===== src/rtl/writeback_pipe.sv =====
`default_nettype none
// ============================================================================
// writeback_pipe : dual (even/odd) result shift pipes with register writeback
//                  and newest-producer operand forwarding.
// Optional build macro: WB_FORWARD_EN (forward select; otherwise stall-only).
// Revision: 1.0
// ============================================================================
module writeback_pipe #(
  parameter int DEPTH   = 7,
  parameter int LAT_MIN = 2
) (
  input  logic         clk,
  input  logic         reset_n,
  input  logic         flush,
  input  logic         even_valid,
  input  logic [6:0]   even_rt,
  input  logic [127:0] even_result,
  input  logic [2:0]   even_lat,
  input  logic         odd_valid,
  input  logic [6:0]   odd_rt,
  input  logic [127:0] odd_result,
  input  logic [2:0]   odd_lat,
  input  logic [6:0]   fwd_addr0,
  input  logic [6:0]   fwd_addr1,
  input  logic [6:0]   fwd_addr2,
  input  logic [6:0]   fwd_addr3,
  input  logic [6:0]   fwd_addr4,
  input  logic [6:0]   fwd_addr5,
  output logic         wb1_en,
  output logic [6:0]   wb1_rt,
  output logic [127:0] wb1_data,
  output logic         wb2_en,
  output logic [6:0]   wb2_rt,
  output logic [127:0] wb2_data,
  output logic [5:0]   fwd_hit,
  output logic [127:0] fwd_data0,
  output logic [127:0] fwd_data1,
  output logic [127:0] fwd_data2,
  output logic [127:0] fwd_data3,
  output logic [127:0] fwd_data4,
  output logic [127:0] fwd_data5,
  output logic [5:0]   fwd_pending
);

  localparam int c_num_src = 6;

  function automatic logic [2:0] f_clamp_lat(input logic [2:0] lat);
    logic [2:0] v;
    if ({29'd0, lat} < 32'(LAT_MIN))
      v = 3'(LAT_MIN);
    else if ({29'd0, lat} > 32'(DEPTH))
      v = 3'(DEPTH);
    else
      v = lat;
    return v;
  endfunction

  logic [2:0] w_ev_lat_c;
  logic [2:0] w_od_lat_c;
  assign w_ev_lat_c = f_clamp_lat(even_lat);
  assign w_od_lat_c = f_clamp_lat(odd_lat);

  // Stage s of each pipe lives at index s (1..DEPTH); stage DEPTH drives writeback.
  logic [DEPTH:1] r_ev_vld;
  logic [DEPTH:1] r_od_vld;
  logic [6:0]     r_ev_rt   [1:DEPTH];
  logic [6:0]     r_od_rt   [1:DEPTH];
  logic [127:0]   r_ev_data [1:DEPTH];
  logic [127:0]   r_od_data [1:DEPTH];

  always_ff @(posedge clk or negedge reset_n) begin
    if (!reset_n) begin
      r_ev_vld <= '0;
      r_od_vld <= '0;
    end else if (flush) begin
      r_ev_vld <= '0;
      r_od_vld <= '0;
    end else begin
      r_ev_vld <= {r_ev_vld[DEPTH-1:1], even_valid};
      r_od_vld <= {r_od_vld[DEPTH-1:1], odd_valid};
    end
  end

  // Payload is only meaningful alongside its valid bit, so it needs no reset.
  always_ff @(posedge clk) begin
    r_ev_rt[1]   <= even_rt;
    r_od_rt[1]   <= odd_rt;
    r_ev_data[1] <= even_result;
    r_od_data[1] <= odd_result;
    for (int s = 2; s <= DEPTH; s++) begin
      r_ev_rt[s]   <= r_ev_rt[s-1];
      r_od_rt[s]   <= r_od_rt[s-1];
      r_ev_data[s] <= r_ev_data[s-1];
      r_od_data[s] <= r_od_data[s-1];
    end
  end

  assign wb1_en   = r_ev_vld[DEPTH];
  assign wb1_rt   = wb1_en ? r_ev_rt[DEPTH]   : '0;
  assign wb1_data = wb1_en ? r_ev_data[DEPTH] : '0;
  assign wb2_en   = r_od_vld[DEPTH];
  assign wb2_rt   = wb2_en ? r_od_rt[DEPTH]   : '0;
  assign wb2_data = wb2_en ? r_od_data[DEPTH] : '0;

  logic [6:0] w_addr [c_num_src];
  assign w_addr[0] = fwd_addr0;
  assign w_addr[1] = fwd_addr1;
  assign w_addr[2] = fwd_addr2;
  assign w_addr[3] = fwd_addr3;
  assign w_addr[4] = fwd_addr4;
  assign w_addr[5] = fwd_addr5;

  logic [DEPTH:1] w_ev_match [c_num_src];
  logic [DEPTH:1] w_od_match [c_num_src];

  always_comb begin
    for (int k = 0; k < c_num_src; k++) begin
      w_ev_match[k] = '0;
      w_od_match[k] = '0;
      for (int s = 1; s <= DEPTH; s++) begin
        w_ev_match[k][s] = r_ev_vld[s] && (r_ev_rt[s] == w_addr[k]);
        w_od_match[k][s] = r_od_vld[s] && (r_od_rt[s] == w_addr[k]);
      end
    end
  end

  logic [127:0] w_fdata [c_num_src];

`ifdef WB_FORWARD_EN
  logic [2:0] r_ev_lat [1:DEPTH];
  logic [2:0] r_od_lat [1:DEPTH];

  always_ff @(posedge clk) begin
    r_ev_lat[1] <= w_ev_lat_c;
    r_od_lat[1] <= w_od_lat_c;
    for (int s = 2; s <= DEPTH; s++) begin
      r_ev_lat[s] <= r_ev_lat[s-1];
      r_od_lat[s] <= r_od_lat[s-1];
    end
  end

  logic [DEPTH:1] w_ev_rdy;
  logic [DEPTH:1] w_od_rdy;
  for (genvar s = 1; s <= DEPTH; s++) begin : g_rdy
    assign w_ev_rdy[s] = r_ev_vld[s] && ({29'd0, r_ev_lat[s]} <= 32'(s));
    assign w_od_rdy[s] = r_od_vld[s] && ({29'd0, r_od_lat[s]} <= 32'(s));
  end

  logic [c_num_src-1:0] w_sel_found;
  logic [c_num_src-1:0] w_sel_rdy;
  logic [127:0]         w_sel_data [c_num_src];

  // Scan oldest to newest so the last match wins: lowest stage, odd over even.
  always_comb begin
    for (int k = 0; k < c_num_src; k++) begin
      w_sel_found[k] = 1'b0;
      w_sel_rdy[k]   = 1'b0;
      w_sel_data[k]  = '0;
      for (int s = DEPTH; s >= 1; s--) begin
        if (w_ev_match[k][s]) begin
          w_sel_found[k] = 1'b1;
          w_sel_rdy[k]   = w_ev_rdy[s];
          w_sel_data[k]  = r_ev_data[s];
        end
        if (w_od_match[k][s]) begin
          w_sel_found[k] = 1'b1;
          w_sel_rdy[k]   = w_od_rdy[s];
          w_sel_data[k]  = r_od_data[s];
        end
      end
    end
  end

  for (genvar k = 0; k < c_num_src; k++) begin : g_fwd
    assign fwd_hit[k]     = w_sel_found[k] & w_sel_rdy[k];
    assign fwd_pending[k] = w_sel_found[k] & ~w_sel_rdy[k];
    assign w_fdata[k]     = fwd_hit[k] ? w_sel_data[k] : '0;
  end
`else
  // Without forwarding, any in-flight producer of a source simply stalls it.
  logic w_unused_lat;
  assign w_unused_lat = ^{w_ev_lat_c, w_od_lat_c};

  assign fwd_hit = '0;
  for (genvar k = 0; k < c_num_src; k++) begin : g_fwd
    assign fwd_pending[k] = |{w_ev_match[k], w_od_match[k]};
    assign w_fdata[k]     = '0;
  end
`endif

  assign fwd_data0 = w_fdata[0];
  assign fwd_data1 = w_fdata[1];
  assign fwd_data2 = w_fdata[2];
  assign fwd_data3 = w_fdata[3];
  assign fwd_data4 = w_fdata[4];
  assign fwd_data5 = w_fdata[5];

endmodule
`default_nettype wire


===== config.mk =====
export PLATFORM = asap7
export DESIGN_NAME = writeback_pipe
export DESIGN_NICKNAME = d
export VERILOG_FILES = /design/src/rtl/writeback_pipe.sv
export SDC_FILE = /design/constraint.sdc
export NUM_CORES = 2
export LEC_CHECK = 0
export ABC_AREA = 1
export BUFFER_PORTS_ARGS = -buffer_cell BUFx4_ASAP7_75t_R
export CAP_MARGIN = 20
export CORE_AREA = 1 1 45.9 46.1
export CORNER = BC
export CTS_BUF_LIST = BUFx4_ASAP7_75t_R BUFx8_ASAP7_75t_R
export DETAILED_ROUTE_END_ITERATION = 12
export DIE_AREA = 0 0 46.9 47.1
export PLACE_DENSITY = 0.68
export SETUP_SLACK_MARGIN = 2.0
export SLEW_MARGIN = 5
export SYNTH_ARGS = -nofsm -noshare
export SYNTH_HDL_FRONTEND = slang
export SYNTH_SLANG_ARGS = --single-unit

===== constraint.sdc =====
# times in ps, capacitances in fF
create_clock -name clk -period 235 [get_ports clk]
set_input_delay 58.75 -clock clk [delete_from_list [all_inputs] [get_ports clk]]
set_output_delay 58.75 -clock clk [all_outputs]
set_load 3 [all_outputs]

==> run_results.csv <==
group,metric,value,unit
route,first_pass_iters,6,
timing,slew_viol_final,0,
synthesis,ys_seq_elements,1904,
run_status,violations,"negative setup slack",
timing,slew_headroom,79.9,%
clocking,htree_levels,4,
clocking,clock_sinks,1904,
synthesis,synth_cells,6208,
critical_path,cp_slowest_stage_delay,40,ps
power,power_density,21700,nW/um2
clocking,clk-insertion-delay-late,94,ps
placement,place_hpwl,13.1,mm
critical_path,crit_top_cell,"NOR2x1",
final_layout,fin_util,56.7,%
critical_path,end_kind,"output port",
die,core,2010,um2
timing,finalHoldViolCount,0,
critical_path,critPathMaxFanout,7,
timing,fin_ws,-107,ps
critical_path,cp_data_arrival_time,284,ps
final_layout,postLayoutCellArea,1140,um2
timing,tightest_slew,64.3,ps
synthesis,yosys-top-cells-area,"DFFHQNx1 (61%), INVx1 (8.1%), BUFx2 (6.8%)",
route,post_drt_wl_per_cell,2.30,um
timing,fin_crit,342,ps
global_route,grt_max_degree,17,
synthesis,yosysMostFrequentCell,"DFFHQNx1",
route,drtAntennaViolNets,0,
clocking,cts_tree,"built",
clocking,clkSlewWorstSetupHoldPaths,12,ps
die,ioPinCount,1375,
hold_path,hp-start,"even_result[108]",
power,vdd_drop_max,0.0102,V
die,initial_core_util,44.7,%
critical_path,reg2reg_from,"r_od_vld[1]$_DFF_PN0_",
synthesis,synthArstFlopShare,0.735,%
timing,rsz0062_at_grt,"true",
synthesis,synth_flop_cell,"DFFHQNx1",
global_route,grt_pass1_wl,29.0,mm
die,die_height,47.1,um
placement,gp_congestion,0.591,
hold_path,hold_end,"r_ev_data[0][236]$_DFF_P_",
global_route,grt.total_usage,10.9,%
final_layout,layout.nets,8630,
critical_path,cp.buffers_inverters,2,
global_route,first_global_vias,48600,
global_route,gr-total-overflow,0,
clocking,cts-root-buf,"BUFx8",
route,drc,0,
flow_run,drv_cap,0,
critical_path,crit_family,"simple AND/OR/NAND/NOR gates",
timing,timing.fmax,2920,MHz
synthesis,synth.top_cell.area_share,61.2,%
critical_path,worstSetupStartpointType,"flop",
die,dieArea,2210,um2
placement,port_buffers,594,
final_layout,area_growth,26.7,%
run_status,status,"finished, violations left",
die,rows,166,
critical_path,worstSetupStartpoint,"r_od_rt[0][11]$_DFF_P_",
clocking,cts_buffer_depth,3,
die,die_w,46.9,um
synthesis,ys_seq_area_share,61.8,%
synthesis,postSynthAreaPerCell,0.145,um2
route,vias_per_cell,5.63,
synthesis,synth.distinct_cells,29,
synthesis,synth_top_area_cell,"DFFHQNx1",
final_layout,drive_gt1_share,36.3,%
timing,fin_crit_sh,146,%
synthesis,syn_area,900,um2
placement,postPlaceCellArea,960,um2
route,routed_wl,20.4,mm
power,p_leak,707,nW
synthesis,synth_commonest_cells,"DFFHQNx1 (1,890), INVx1 (1,671), BUFx2 (841), NOR2x1 (618), NAND2x1 (363)",
critical_path,r2r-end,"r_od_vld[2]$_DFF_PN0_",
hold_path,hold_depth,4,
critical_path,regToRegSetupSlack,117,ps
route,drt_iter0_markers,872,
timing,clock_skew,10.4,ps
hold_path,holdCritPathClass,"input pin to flop",
critical_path,slowest_stage,"DFFHQNx1",
timing,whs,15.0,ps
synthesis,yosysWarnings,5,
clocking,cts_buffers,199,
final_layout,antenna_cells,0,
route,routed-via-count,49900,
timing,finalSetupViolations,278,
timing,tns,-21580,ps
critical_path,required,176,ps
critical_path,crit_chain,"BUFx6f, XNOR2x2, NOR2x1, NAND2x1, NOR2x1, NOR2x1, NAND2x1, NOR2x1, NAND2x2, BUFx6f",
critical_path,critical_path_class,"flop to output port",
critical_path,rr_worst_depth,4,
-- per-stage QoR --
| step | instances | power (mW) | worst slack [ps] |
|---|---|---|---|
| floorplan | 6994 | 14.7 | 1.28 |
| detailed placement | 7334 | 14.8 | -54.1 |
| global route | 8870 | 25.3 | -125 |
| finish | 8870 | 24.7 | -107 |
| global placement | 7334 | 14.8 | -54.2 |
| CTS | 8870 | 24.6 | -124 |
-- kinds of logic (layout without fill, tap and decap cells) --
family,count (synthesis),after routing,synth area share (%)
and+or+nand+nor,1002,1002,9.88
AOI/OAI and AO/OA,111,111,1.45
xor gates and xnor gates,490,490,9.04
buffers and inverters,2699,4159,17.8
DFF,1904,1904,61.8
other,2,788,0.00972
-- routing by layer --
metal	global-route usage, %	wire length, um
M2	23.5	6990
M4	4.76	2710
M7	0	0
M3	21.2	9360
M5	4.01	1350
M6	0	0
-- flip-flops by register name, indices dropped and copies added, names as in the netlist --
register	count
r_ev_vld	7
r_ev_rt	49
r_od_vld	7
r_od_data	896
r_od_rt	49
r_ev_data	896
-- power breakdown --
| part | internal (mW) | leakage [nW] | switching [mW] |
|---|---|---|---|
| logic | 1.23 | 377 | 1.28 |
| clock network | 5.30 | 43.9 | 4.33 |
| registers | 12.3 | 286 | 0.276 |
-- worst max path at each step --
stage	end	slack [ps]	depth (start not counted)
detailed placement	fwd_pending[3]	-54	12
floorplan	fwd_pending[3]	1	9
finish	fwd_pending[1]	-107	10
global route	fwd_pending[1]	-125	10
CTS	fwd_pending[1]	-124	12
global placement	fwd_pending[3]	-54	12
-- what timing repair did --
action                     4_1_cts  5_1_grt
pin swaps                       49       62
setup buffers                   62       32
cloned                          27        1
hold endpoints to repair       298        0
hold buffers                  1101        0
resized for setup              915      174
setup endpoints to repair      278      278
-- area by class of cell --
type	instances	area [um2]
clock buffers	308	48.3
clock inverters	40	4.88
fillers	7431	871
inverters	1697	74.9
multi-input cells	1603	199
flip-flops and latches	1904	556
well taps	416	12.1
tie cells	788	34.5
repair buffers	2114	211
-- placed cells by master (no fill, tap or decap), types with 184 or more instances in the layout --
| master | instances |
|---|---|
| NOR2x1 | 357 |
| NAND2x1 | 362 |
| TIELOx1 | 774 |
| DFFHQNx1 | 1887 |
| BUFx3 | 185 |
| XNOR2x2 | 184 |
| INVx1 | 1669 |
| BUFx6f | 437 |
| BUFx2 | 1101 |
| BUFx4 | 393 |
| BUFx8 | 231 |
| NOR2x2 | 261 |
-- tightest hold or removal path, delay by kind of cell --
kind                   cells  cell delay [ps]
buffers and inverters      4               54
(Power assumes the default switching activity.)
